### src/rtl/apbspi_shift_engine.sv
// SPI master shift engine: pops frames from a FWFT TX FIFO, shifts them out
// MSB-first on mosi while sampling miso, and pushes each received frame to RX.
module apbspi_shift_engine #(
    parameter int width     = 8,
    parameter int div_width = 8
) (
    input  logic                 clk,
    input  logic                 nrst,
    input  logic                 enable,
    input  logic                 cpol,
    input  logic                 cpha,
    input  logic [div_width-1:0] clk_div,
    input  logic                 tx_empty,
    input  logic [width-1:0]     tx_data,
    output logic                 tx_pop,
    input  logic                 rx_full,
    output logic [width-1:0]     rx_data,
    output logic                 rx_push,
    output logic                 sclk,
    output logic                 mosi,
    input  logic                 miso,
    output logic                 cs_n,
    output logic                 busy
);

    localparam int EW = $clog2(2 * width + 1);

    typedef enum logic [1:0] {
        IDLE  = 2'd0,
        LOAD  = 2'd1,
        SHIFT = 2'd2,
        DONE  = 2'd3
    } state_t;

    state_t               state_q;
    logic [div_width-1:0] div_q;
    logic [div_width-1:0] hcnt_q;
    logic [EW-1:0]        edge_q;
    logic                 cpol_q;
    logic                 cpha_q;
    logic [width-1:0]     tx_sh_q;
    logic [width-1:0]     rx_sh_q;
    logic [width-1:0]     rx_data_q;
    logic                 sclk_q;
    logic                 mosi_q;
    logic                 cs_n_q;
    logic                 tx_pop_q;
    logic                 rx_push_q;
    logic                 busy_q;

    logic                 start;
    logic [EW-1:0]        edge_d;
    logic                 leading;
    logic                 last_edge;
    logic                 sample_now;
    logic                 drive_now;
    logic [width-1:0]     rx_sh_d;

    assign start     = enable & ~tx_empty & ~rx_full;
    assign edge_d    = edge_q + EW'(1);
    assign leading   = edge_d[0];
    assign last_edge = (edge_d == EW'(2 * width));
    // Mode 0 samples on leading edges and shifts on trailing ones; mode 1 is the mirror.
    // The final trailing edge in mode 0 has no further bit to present.
    assign sample_now = cpha_q ? ~leading : leading;
    assign drive_now  = cpha_q ? leading : (~leading & ~last_edge);
    assign rx_sh_d    = {rx_sh_q[width-2:0], miso};

    always_ff @(posedge clk or negedge nrst) begin
        if (!nrst) begin
            state_q   <= IDLE;
            div_q     <= '0;
            hcnt_q    <= '0;
            edge_q    <= '0;
            cpol_q    <= 1'b0;
            cpha_q    <= 1'b0;
            tx_sh_q   <= '0;
            rx_sh_q   <= '0;
            rx_data_q <= '0;
            sclk_q    <= 1'b0;
            mosi_q    <= 1'b0;
            cs_n_q    <= 1'b1;
            tx_pop_q  <= 1'b0;
            rx_push_q <= 1'b0;
            busy_q    <= 1'b0;
        end else begin
            tx_pop_q  <= 1'b0;
            rx_push_q <= 1'b0;
            case (state_q)
                IDLE: begin
                    sclk_q <= cpol;
                    mosi_q <= 1'b0;
                    cs_n_q <= 1'b1;
                    if (start) begin
                        state_q  <= LOAD;
                        tx_pop_q <= 1'b1;
                        busy_q   <= 1'b1;
                    end
                end
                LOAD: begin
                    // Mode 0 presents the MSB now, so the shifter starts one bit ahead.
                    tx_sh_q <= cpha ? tx_data : {tx_data[width-2:0], 1'b0};
                    if (!cpha) begin
                        mosi_q <= tx_data[width-1];
                    end
                    cs_n_q  <= 1'b0;
                    cpol_q  <= cpol;
                    cpha_q  <= cpha;
                    div_q   <= clk_div;
                    hcnt_q  <= clk_div;
                    edge_q  <= '0;
                    sclk_q  <= cpol;
                    state_q <= SHIFT;
                end
                SHIFT: begin
                    if (hcnt_q == '0) begin
                        hcnt_q <= div_q;
                        sclk_q <= ~sclk_q;
                        edge_q <= edge_d;
                        if (sample_now) begin
                            rx_sh_q <= rx_sh_d;
                        end
                        if (drive_now) begin
                            mosi_q  <= tx_sh_q[width-1];
                            tx_sh_q <= {tx_sh_q[width-2:0], 1'b0};
                        end
                        if (last_edge) begin
                            state_q   <= DONE;
                            rx_push_q <= 1'b1;
                            rx_data_q <= sample_now ? rx_sh_d : rx_sh_q;
                        end
                    end else begin
                        hcnt_q <= hcnt_q - div_width'(1);
                    end
                end
                DONE: begin
                    if (hcnt_q == '0) begin
                        if (start) begin
                            state_q  <= LOAD;
                            tx_pop_q <= 1'b1;
                        end else begin
                            state_q <= IDLE;
                            mosi_q  <= 1'b0;
                            cs_n_q  <= 1'b1;
                            busy_q  <= 1'b0;
                        end
                    end else begin
                        hcnt_q <= hcnt_q - div_width'(1);
                    end
                end
                default: state_q <= IDLE;
            endcase
        end
    end

    // Idle clock level follows cpol live so a polarity change is visible before the frame.
    assign sclk    = (state_q == IDLE) ? cpol : sclk_q;
    assign mosi    = mosi_q;
    assign cs_n    = cs_n_q;
    assign tx_pop  = tx_pop_q;
    assign rx_push = rx_push_q;
    assign rx_data = rx_data_q;
    assign busy    = busy_q;

endmodule

### config.mk
export PLATFORM = asap7
export DESIGN_NAME = apbspi_shift_engine
export DESIGN_NICKNAME = d
export VERILOG_FILES = /design/src/rtl/apbspi_shift_engine.sv
export SDC_FILE = /design/constraint.sdc
export NUM_CORES = 1
export LEC_CHECK = 0
export BUFFER_PORTS_ARGS = -buffer_cell BUFx2_ASAP7_75t_R
export CORE_UTILIZATION = 40
export CORNER = TC
export CTS_CLUSTER_DIAMETER = 20
export DETAILED_ROUTE_END_ITERATION = 16
export GPL_TIMING_DRIVEN = 0
export MAX_ROUTING_LAYER = M5
export PLACE_DENSITY = 0.64
export SYNTH_ARGS = -nofsm -noshare
export SYNTH_HDL_FRONTEND = slang
export SYNTH_SLANG_ARGS = --single-unit
### constraint.sdc
# times in ps, capacitances in fF
create_clock -name clk -period 360 [get_ports clk]
set_input_delay 108 -clock clk [delete_from_list [all_inputs] [get_ports clk]]
set_output_delay 108 -clock clk [all_outputs]
set_load 2 [all_outputs]
==> metrics.md, run 1 <==
| Metric | Value |
|---|---|
| Status | finished, final reports clean |
| Die height | 12.6 um |
| FF-to-FF path depth | 7 |
| Worst-path clk slew | 47 ps |
| F_max | 2940 MHz |
| Worst R2R Start | hcnt_q[0]$_DFFE_PN0P_ |
| Worst hold path type | flip-flop to flip-flop |
| Number of remaining DRC errors | 0 |
| Worst Skew | 7.05 ps |
| Grt ovf | 0 |
| Yosys Warn Count | 1 |
| Final #Nets | 445 |
| Final WL | 840 um |
| Largest net degree at the start of global routing | 55 |
| # diodes | 0 |
| Synthesized instance count | 321 |
| FF-to-FF setup slack | 36 ps |
| Worst-path cell chain | BUFx6f, NAND2x2, NAND2x1, OA21x2, BUFx2 |
| Placed Cells | 486 |
| CTS tree | done |
| Final ANT Viol Nets | 0 |
| CP max FO | 5 |
| WP buf/inv | 2 |
| Routed WL per cell | 1.69 um |
| Worst r2r dst | tx_sh_q[5]$_DFFE_PN0P_ |
| I/O pin cnt | 38 |
| Die Wd | 12.6 um |
| Setup violations, final | 0 |
| DIE AREA | 158 um^2 |
| First-pass GRT wire length | 1.38 mm |
| Critical Path AT | 232 ps |
| Cell Rows | 38 |
| Cell Count, Final, Fillers Out | 498 |
| Crit path capture type | output pin |
| Clk buf depth | 2 |
| Synth top area share | 45.8% |
| LEAKAGE | 39.3 nW |
| Initial Utilization | 41.3% |
| Initial DRC count | 74 |
| CP max stage delay | 76 ps |
| Crit-path slowest cell | DFFASRHQNx1 |
| Post-synth ARST share | 100% |
| Worst Tran Pin Value | 246 ps |
| Dominant cell type by area after synthesis | DFFASRHQNx1 |
| Skew-Pair Late Insertion Delay | 60 ps |
| Cells on Worst Hold Path | 1 |
| Top FF cell, synth | DFFASRHQNx1 |
| Pwr/cell area | 13,600 nW/um^2 |
| Placer's final routability congestion estimate | 0.593 |
| Gr usage total | 8.45% |
| Vias | 3,184 |
| Slew headroom | 23.1% |
| Critical Path RT | 252 ps |
| DP Wirelength | 614 um |
| Count of maximum capacitance violations | 0 |
| Final Hold Viols | 0 |
| Layout area overhead | 19.0% |
| Area contributors post-synth | DFFASRHQNx1 46%, NAND2x1 7.4%, OA211x2 5.5% |
| CP delay by family, top | flip-flops |
| CORE AREA | 108 um^2 |
| Startpoint types | flip-flop |
| First drt pass iteration count | 4 |
| Vias per cell | 6.39 |
| Final Critical Period | 340 ps |
| Hold path start | tx_sh_q[3]$_DFFE_PN0P_ |
| CTS sink cnt | 54 |
| Clock buffer count from CTS | 5 |
| Vias in the first global route | 3,014 |
| Root Driver | BUFx2 |
| Cell area after synthesis | 44.7 um^2 |
| Crit path kind | flip-flop to output pin |
| Mean Syn Cell Area | 0.139 um^2 |
| Hold EP | tx_sh_q[3]$_DFFE_PN0P_ |
| Seq/Total Area, Yosys | 45.8% |
| Setup TNS | 0 ps |
| Final Max Tran Viols | 0 |
| Worst vdd ir | 5.78 mV |
| Number of distinct library cells after synthesis | 35 |
| Port bufs | 36 |
| Fin crit share | 94.5% |
| Yosys reg bits | 54 |
| H-tree levels | 2 |
| RSZ-0062 raised after global routing | false |
| Most frequent cells in the layout | 54 x DFFASRHQNx1, 54 x TIEHIx1, 51 x BUFx2 |
| Share of layout cells above drive strength 1 | 30.3% |
## per-stage QoR
| stage | hold WS (ps) | total power, mW | setup WS (ps) | util, % | cell area [um^2] |
|---|---|---|---|---|---|
| 6_report | 53.4 | 0.722 | 19.7 | 49.2 | 53.1 |
| 5_1_grt | 55.7 | 0.754 | 6.25 | 49.2 | 53.1 |
| 3_3_place_gp | 56.0 | 0.622 | 41.9 | 48.0 | 51.8 |
| 4_1_cts | 54.2 | 0.721 | 3.17 | 48.9 | 52.8 |
| 2_1_floorplan | 54.4 | 0.576 | 62.8 | - | 47.0 |
| 3_5_place_dp | 56.6 | 0.627 | 39.9 | 48.0 | 51.8 |
## Yosys cell counts, drive strengths merged, types with 4 or more instances
| cell type | count |
|---|---|
| DFFASRHQN | 54 |
| INV | 44 |
| NOR2 | 14 |
| AOI21 | 5 |
| OA211 | 21 |
| OA21 | 16 |
| AND4 | 8 |
| AND3 | 22 |
| AO21 | 30 |
| AND2 | 7 |
| OR2 | 4 |
| NAND2 | 38 |
| OAI21 | 12 |
| BUF | 16 |
| OR4 | 10 |
## registers in the layout, summed over array words and instances, names as in the netlist
register	count
busy	1
cpha_q	1
cs_n	1
div_q	8
edge_q	5
hcnt_q	8
mosi	1
rx_data	8
rx_push	1
rx_sh_q	8
sclk_q	1
state_q	2
tx_pop	1
tx_sh_q	8
## area by class of cell
| class | instances | area, um^2 |
|---|---|---|
| Tie cell | 54 | 2.36 |
| Sequential cell | 54 | 20.5 |
| Tap cell | 76 | 2.22 |
| Inverter | 44 | 1.94 |
| Clock inverter | 1 | 0.0729 |
| Clock buffer | 7 | 0.773 |
| Buffer | 16 | 1.52 |
| Multi-Input combinational cell | 206 | 20.8 |
| Timing Repair Buffer | 40 | 2.97 |
| Fill cell | 586 | 54.9 |
## kinds of logic (layout without fill, tap and decap cells)
| group | Yosys count | count (layout) | synth area share (%) |
|---|---|---|---|
| flops | 54 | 54 | 45.8 |
| xor+xnor | 5 | 5 | 1.80 |
| other cells | 1 | 54 | 0.0979 |
| compound gates | 91 | 91 | 21.9 |
| simple gates | 110 | 110 | 22.8 |
| buf+inv | 60 | 108 | 7.57 |
## power breakdown
| group | internal (mW) | switching (mW) | total, mW |
|---|---|---|---|
| combinational | 0.170 | 0.164 | 0.334 |
| clock | 0.0387 | 0.0564 | 0.0951 |
| sequential | 0.234 | 0.0595 | 0.293 |
| total | 0.442 | 0.280 | 0.722 |
## worst max-delay path by stage
stage | startpoint | endpoint | slack [ps] | depth (start not counted)
final | state_q[1]$_DFFE_PN0P_ | sclk | 20 | 5
after global routing | state_q[0]$_DFFE_PN0P_ | sclk | 6 | 4
after CTS | state_q[1]$_DFFE_PN0P_ | sclk | 3 | 5
after detailed placement | hcnt_q[0]$_DFFE_PN0P_ | tx_sh_q[6]$_DFFE_PN0P_ | 40 | 7
after global placement | hcnt_q[0]$_DFFE_PN0P_ | tx_sh_q[6]$_DFFE_PN0P_ | 42 | 7
after floorplan | cpha | tx_sh_q[7]$_DFFE_PN0P_ | 63 | 6
## routing by layer
layer	vias up	share of wire, %	routed length, um	GRT usage [%]
M3	129	48	406	12.7
M4	29	5.6	47	1.63
M5	0	2.5	21	1.81
M6	0	0	0	-
M1	1238	-	-	-
M7	-	0	0	-
M2	1788	43	365	15.6
## what timing repair did
item	4_1_cts	5_1_grt
gates resized for setup	2	2
endpoints found under the hold margin	0	0
hold buffers	0	0
setup endpoints to repair	1	1
setup buffers	1	3
## worst register-to-register path: cells and delay by family (launching register included)
| kind | cells | stage delay (ps) |
|---|---|---|
| AO/OA/AOI/OAI | 1 | 10 |
| flip-flops | 1 | 90 |
| buffers and inverters | 2 | 55 |
| AND/OR/NAND/NOR | 4 | 150 |
Note: power is estimated with default switching activity, not from simulation.
==> inputs of run 2 (changes only) <==
--- a/config.mk
+++ b/config.mk
@@ -11,7 +11,6 @@
 export CTS_CLUSTER_DIAMETER = 20
 export DETAILED_ROUTE_END_ITERATION = 16
 export GPL_TIMING_DRIVEN = 0
-export MAX_ROUTING_LAYER = M5
 export PLACE_DENSITY = 0.64
 export SYNTH_ARGS = -nofsm -noshare
 export SYNTH_HDL_FRONTEND = slang
==> run 2 against run 1 <==
Net effect: count of clock-buffer cells in the layout is the same; highest routed layer unchanged; combinational power about the same; clock skew hardly changed; via count rose by 0.91%; cell count did not move; maximum frequency down 0.15%; total power rose by 0.14%; sequential share of layout area unchanged; sequential power barely moved; die area is the same.
==> metrics.md, run 2 (synthesis results as in run 1) <==
| Metric | Value |
|---|---|
| Pwr/cell area | 13,600 nW/um^2 (+0.14%) |
| Final ANT Viol Nets | 0 (unchanged) |
| Clock buffer count from CTS | 5 (unchanged) |
| Clk buf depth | 2 (unchanged) |
| Critical Path AT | 233 ps (about the same) |
| Final Hold Viols | 0 (unchanged) |
| Vias per cell | 6.45 (+0.91%) |
| Setup TNS | 0 ps (unchanged) |
| Placer's final routability congestion estimate | 0.554 (-6.7%) |
| Share of layout cells above drive strength 1 | 30.3% (unchanged) |
| LEAKAGE | 39.3 nW (unchanged) |
| Port bufs | 36 (unchanged) |
| Die Wd | 12.6 um (unchanged) |
| Slew headroom | 23.1% (about the same) |
| Skew-Pair Late Insertion Delay | 61 ps (about the same) |
| Grt ovf | 0 (unchanged) |
| Initial DRC count | 84 (+14%) |
| CTS Hold Bufs | 0 (unchanged) |
| Largest net degree at the start of global routing | 55 (unchanged) |
| FF-to-FF path depth | 7 (unchanged) |
| CTS tree | done |
| # diodes | 0 (unchanged) |
| Worst-path clk slew | 47 ps (about the same) |
| M3 usage | 12.5% (-0.17 points) |
| Crit path kind | flip-flop to output pin |
| Worst r2r dst | tx_sh_q[5]$_DFFE_PN0P_ |
| Worst R2R Start | hcnt_q[0]$_DFFE_PN0P_ |
| CP max FO | 5 (unchanged) |
| Routed wl M4 | 55 um (+17%) |
| Crit path capture type | output pin |
| Cells on Worst Hold Path | 1 (unchanged) |
| First drt pass iteration count | 4 (unchanged) |
| Final #Nets | 445 (unchanged) |
| Layout area overhead | 19.0% (unchanged) |
| Status | finished, final reports clean |
| Number of remaining DRC errors | 0 (unchanged) |
| DP Wirelength | 614 um (unchanged) |
| Most frequent cells in the layout | 54 x DFFASRHQNx1, 54 x TIEHIx1, 51 x BUFx2 |
| F_max | 2930 MHz (-0.15%) |
| CTS sink cnt | 54 (unchanged) |
| GRT M2 Usage | 15.4% (-0.27 points) |
| Die height | 12.6 um (unchanged) |
| Routed WL per cell | 1.69 um (+0.48%) |
| I/O pin cnt | 38 (unchanged) |
| RSZ-0062 raised after global routing | false |
| Initial Utilization | 41.3% (unchanged) |
| Critical Path RT | 252 ps (about the same) |
| Vias | 3,213 (+0.91%) |
| Root Driver | BUFx2 |
| Setup violations, final | 0 (unchanged) |
| Hold path start | tx_sh_q[3]$_DFFE_PN0P_ |
| Startpoint types | flip-flop |
| DIE AREA | 158 um^2 (unchanged) |
| Gr usage total | 6.50% (-2.0 points) |
| GRT M4 Usage | 2.02% (+0.39 points) |
| Final Max Tran Viols | 0 (unchanged) |
| Final hold slack | 53.4 ps (-0.00640 ps) |
| Cell Rows | 38 (unchanged) |
| M3 wire len | 404 um (-0.49%) |
| Design Power | 0.723 mW (+0.14%) |
| GR peak layer | M2 |
| Worst Tran Pin Value | 246 ps (-0.0166 ps) |
| Final Critical Period | 341 ps (+0.499 ps) |
| Vias in the first global route | 3,024 (+0.33%) |
| Count of maximum capacitance violations | 0 (unchanged) |
| Worst Skew | 7.08 ps (+0.0315 ps) |
| Worst hold path type | flip-flop to flip-flop |
| First-pass GRT wire length | 1.38 mm (about the same) |
| WL M2 | 360 um (-1.4%) |
| Fin crit share | 94.7% (+0.14 points) |
| H-tree levels | 2 (unchanged) |
| FF-to-FF setup slack | 37 ps (about the same) |
| CORE AREA | 108 um^2 (unchanged) |
| Hold EP | tx_sh_q[3]$_DFFE_PN0P_ |
| Worst vdd ir | 5.78 mV (about the same) |
| Final WL | 844 um (+0.48%) |
[run 2: final cells by class]
type	instances	area, um^2
timing repair buffer	40	2.97
inverter	44	1.94
sequential	54	20.5
multi-input combinational	206	20.8
fill	586	54.9
clock inverter	1	0.0729
tie	54	2.36
clock buffer	7	0.773
buffer	16	1.52
tap	76	2.22
[run 2: critical path, stage by stage, from the launching register on]
cell and delay (ps):
DFFASRHQNx1 75, BUFx6f 26, NAND2x2 20, NAND2x1 12
OA21x2 18, BUFx2 21
[run 2: metal layers]
metal / vias up / part of all wire [%]
M5: 0 / 2.7
M1: 1238 / -
M3: 129 / 48
M6: 0 / 0
M2: 1816 / 43
M4: 30 / 6.5
M7: - / 0
[run 2: worst max-delay path by stage]
| stage | to | from | cells past startpoint |
|---|---|---|---|
| floorplan | tx_sh_q[7]$_DFFE_PN0P_ | cpha | 6 |
| global placement | tx_sh_q[6]$_DFFE_PN0P_ | hcnt_q[0]$_DFFE_PN0P_ | 7 |
| detailed placement | tx_sh_q[6]$_DFFE_PN0P_ | hcnt_q[0]$_DFFE_PN0P_ | 7 |
| CTS | sclk | state_q[1]$_DFFE_PN0P_ | 5 |
| global route | sclk | state_q[0]$_DFFE_PN0P_ | 4 |
| finish | sclk | state_q[1]$_DFFE_PN0P_ | 5 |
[run 2: per-stage QoR]
stage / worst slack [ps] / instance area, um^2 / std cells / util, %
floorplan: 62.8 / 47.0 / 374 / -
global placement: 41.9 / 51.8 / 486 / 48.0
detailed placement: 39.9 / 51.8 / 486 / 48.0
CTS: 3.25 / 52.8 / 495 / 48.9
global route: 6.26 / 53.1 / 498 / 49.2
finish: 19.2 / 53.1 / 498 / 49.2
[run 2: where the power goes]
group	leakage [nW]	switching (mW)	internal [mW]
logic	29.4	0.165	0.170
clock network	1.03	0.0566	0.0387
registers	8.90	0.0595	0.234
total	39.3	0.281	0.442
[run 2: what timing repair did]
item | 4_1_cts | 5_1_grt
setup endpoints to repair | 1 | 1
setup buffers | 1 | 3
resized for setup | 2 | 2
hold endpoints to repair | 0 | 0
==> inputs of run 3 (changes only) <==
--- a/config.mk
+++ b/config.mk
@@ -6,12 +6,12 @@
 export NUM_CORES = 1
 export LEC_CHECK = 0
 export BUFFER_PORTS_ARGS = -buffer_cell BUFx2_ASAP7_75t_R
-export CORE_UTILIZATION = 40
+export CORE_UTILIZATION = 59
 export CORNER = TC
 export CTS_CLUSTER_DIAMETER = 20
 export DETAILED_ROUTE_END_ITERATION = 16
 export GPL_TIMING_DRIVEN = 0
-export PLACE_DENSITY = 0.64
+export PLACE_DENSITY = 0.86
 export SYNTH_ARGS = -nofsm -noshare
 export SYNTH_HDL_FRONTEND = slang
 export SYNTH_SLANG_ARGS = --single-unit
==> run 3 against run 2 <==
Net effect: via count up 2.1%; first-iteration DRC count increased by 61%; die area decreased by 27%.
==> metrics.md, run 3 (synthesis results as in run 1) <==
| Metric | Value |
|---|---|
| Setup TNS | 0 ps (unchanged) |
| Initial Utilization | 61.8% (+20 points) |
| Worst-path cell chain | BUFx6f, NAND2x2, NAND2x1, OA21x2, BUFx2 |
| First-pass GRT wire length | 1.35 mm (-2.0%) |
| Largest net degree at the start of global routing | 55 (unchanged) |
| F_max | 2880 MHz (-1.9%) |
| Crit path capture type | output pin |
| CP max stage delay | 77 ps (+2 ps) |
| Switch Pwr | 0.289 mW (+2.6%) |
| Number of remaining DRC errors | 0 (unchanged) |
| Dpl ws | 42.2 ps (+2.22 ps) |
| Initial DRC count | 135 (+61%) |
| FF-to-FF setup slack | 35 ps (-2 ps) |
| Status | finished, final reports clean |
| Port bufs | 36 (unchanged) |
| Internal power | 0.423 mW (-4.3%) |
| Setup violations, final | 0 (unchanged) |
| CTS sink cnt | 54 (unchanged) |
| Vias in the first global route | 3,025 (+0.033%) |
| Most frequent cells in the layout | 54 x DFFASRHQNx1, 54 x TIEHIx1, 51 x BUFx2 |
| Final Hold Viols | 0 (unchanged) |
| Cell Rows | 31 (-18%) |
| Die height | 10.7 um (-15%) |
| Crit-path slowest cell | DFFASRHQNx1 |
| Share of total power in combinational logic | 47.5% (+1.2 points) |
| Worst Tran Pin Value | 244 ps (-2.20 ps) |
| CORE AREA | 72.3 um^2 (-33%) |
| Grt ovf | 0 (unchanged) |
| Fin crit share | 96.5% (+1.8 points) |
| Crit path kind | flip-flop to output pin |
| Fin worst setup slack | 12.6 ps (-6.56 ps) |
| Slew headroom | 23.8% (+0.69 points) |
| CTS tree | done |
| Critical path startpoint | state_q[1]$_DFFE_PN0P_ |
| DP Wirelength | 612 um (-0.39%) |
| CTS Hold Bufs | 0 (unchanged) |
| Worst setup endpoint | sclk |
| Clock power share | 11.4% (-1.8 points) |
| Pwr/cell area | 13,500 nW/um^2 (-0.68%) |
| Final Critical Period | 347 ps (+6.56 ps) |
| Skew-Pair Late Insertion Delay | 63 ps (+2 ps) |
| DIE AREA | 114 um^2 (-27%) |
| FF-to-FF path depth | 7 (unchanged) |
| Worst hold path type | flip-flop to flip-flop |
| WP buf/inv | 2 (unchanged) |
| Worst Skew | 8.52 ps (+1.44 ps) |
| Vias per cell | 6.76 (+4.8%) |
| I/O pin cnt | 38 (unchanged) |
| CP max FO | 5 (unchanged) |
| Count of maximum capacitance violations | 0 (unchanged) |
| Final ANT Viol Nets | 0 (unchanged) |
| Layout area overhead | 17.9% |
| Critical Path RT | 252 ps (about the same) |
| First drt pass iteration count | 3 (-1) |
| Worst R2R Start | hcnt_q[0]$_DFFE_PN0P_ |
| Placer's final routability congestion estimate | 0.548 (-0.92%) |
| Gr usage total | 9.13% (+2.6 points) |
| CP delay by family, top | flip-flops |
| Worst-path clk slew | 52 ps (+5 ps) |
| Sequential Power Share | 41.2% (+0.7 points) |
| Clk buf depth | 2 (unchanged) |
| RSZ-0062 raised after global routing | false |
| LEAKAGE | 39.2 nW (-0.22%) |
| Startpoint types | flip-flop |
| Worst r2r dst | tx_sh_q[1]$_DFFE_PN0P_ |
| Final hold slack | 53.2 ps (-0.241 ps) |
| Die Wd | 10.7 um (-15%) |
| Final WL | 809 um (-4.1%) |
| Critical Path AT | 239 ps (+7 ps) |
| Switching part of the total | 40.5% (+1.7 points) |
| Routed WL per cell | 1.67 um (-1.6%) |
| Total number of cells along the worst setup path | 5 (unchanged) |
| Final Max Tran Viols | 0 (unchanged) |
| H-tree levels | 2 (unchanged) |
| Final #Nets | 446 (+0.22%) |
| # diodes | 0 (unchanged) |
| Clock buffer count from CTS | 5 (unchanged) |
| Share of layout cells above drive strength 1 | 30.5% (+0.16 points) |
| Root Driver | BUFx2 |
| Worst vdd ir | 3.07 mV (-47%) |
| Vias | 3,280 (+2.1%) |
==> run 3: area by class of cell <==
cell class                      instances  area [um^2]
Timing Repair Buffer                   41         3.06
Inverter                               44         1.94
Tie cell                               54         2.36
Buffer                                 16         1.52
Clock inverter                          3        0.306
Sequential cell                        54         20.5
Fill cell                             388         19.7
Clock buffer                            5        0.365
Multi-Input combinational cell        206         20.8
Tap cell                               62         1.81
==> run 3: what timing repair did <==
action	4_1_cts	5_1_grt
setup endpoints to repair	1	1
cloned	0	0
resized for setup	2	2
setup buffers	1	4
==> run 3: power by group through the flow <==
stage	registers [mW]	clock network, mW	logic, mW
3_3_place_gp	0.299	0	0.320
6_report	0.293	0.0808	0.338
2_1_floorplan	0.292	0	0.285
4_1_cts	0.294	0.0816	0.329
5_1_grt	0.297	0.0864	0.354
3_5_place_dp	0.300	0	0.328
==> run 3: worst min path at each step <==
stage                           startpoint                      to  slack [ps]  depth (start not counted)
finish              tx_sh_q[0]$_DFFE_PN0P_  tx_sh_q[0]$_DFFE_PN0P_          53                          1
global route                    clk_div[2]    div_q[2]$_DFFE_PN0P_          53                          2
CTS                 tx_sh_q[0]$_DFFE_PN0P_  tx_sh_q[0]$_DFFE_PN0P_          53                          1
detailed placement  tx_sh_q[0]$_DFFE_PN0P_  tx_sh_q[0]$_DFFE_PN0P_          56                          1
global placement    tx_sh_q[2]$_DFFE_PN0P_  tx_sh_q[2]$_DFFE_PN0P_          56                          1
floorplan           tx_sh_q[1]$_DFFE_PN0P_  tx_sh_q[1]$_DFFE_PN0P_          54                          1
==> run 3: per-layer routing <==
metal / vias up / track usage (%) / wire length [um]
M1: 1240 / - / -
M2: 1820 / 20.4 / 287
M3: 194 / 18.9 / 413
M4: 26 / 2.88 / 83
M5: 0 / 2.29 / 24
M6: 0 / 0 / 0
M7: - / 0 / 0
==> run 3: metrics by stage <==
stage	instances	power (mW)	instance area [um^2]	utilization [%]
after detailed placement	472	0.627	51.4	71.1
after CTS	481	0.705	52.2	72.2
final	485	0.712	52.6	72.8
after global placement	472	0.619	51.4	71.1
after global routing	485	0.738	52.6	72.8
after floorplan	374	0.576	47.0	-
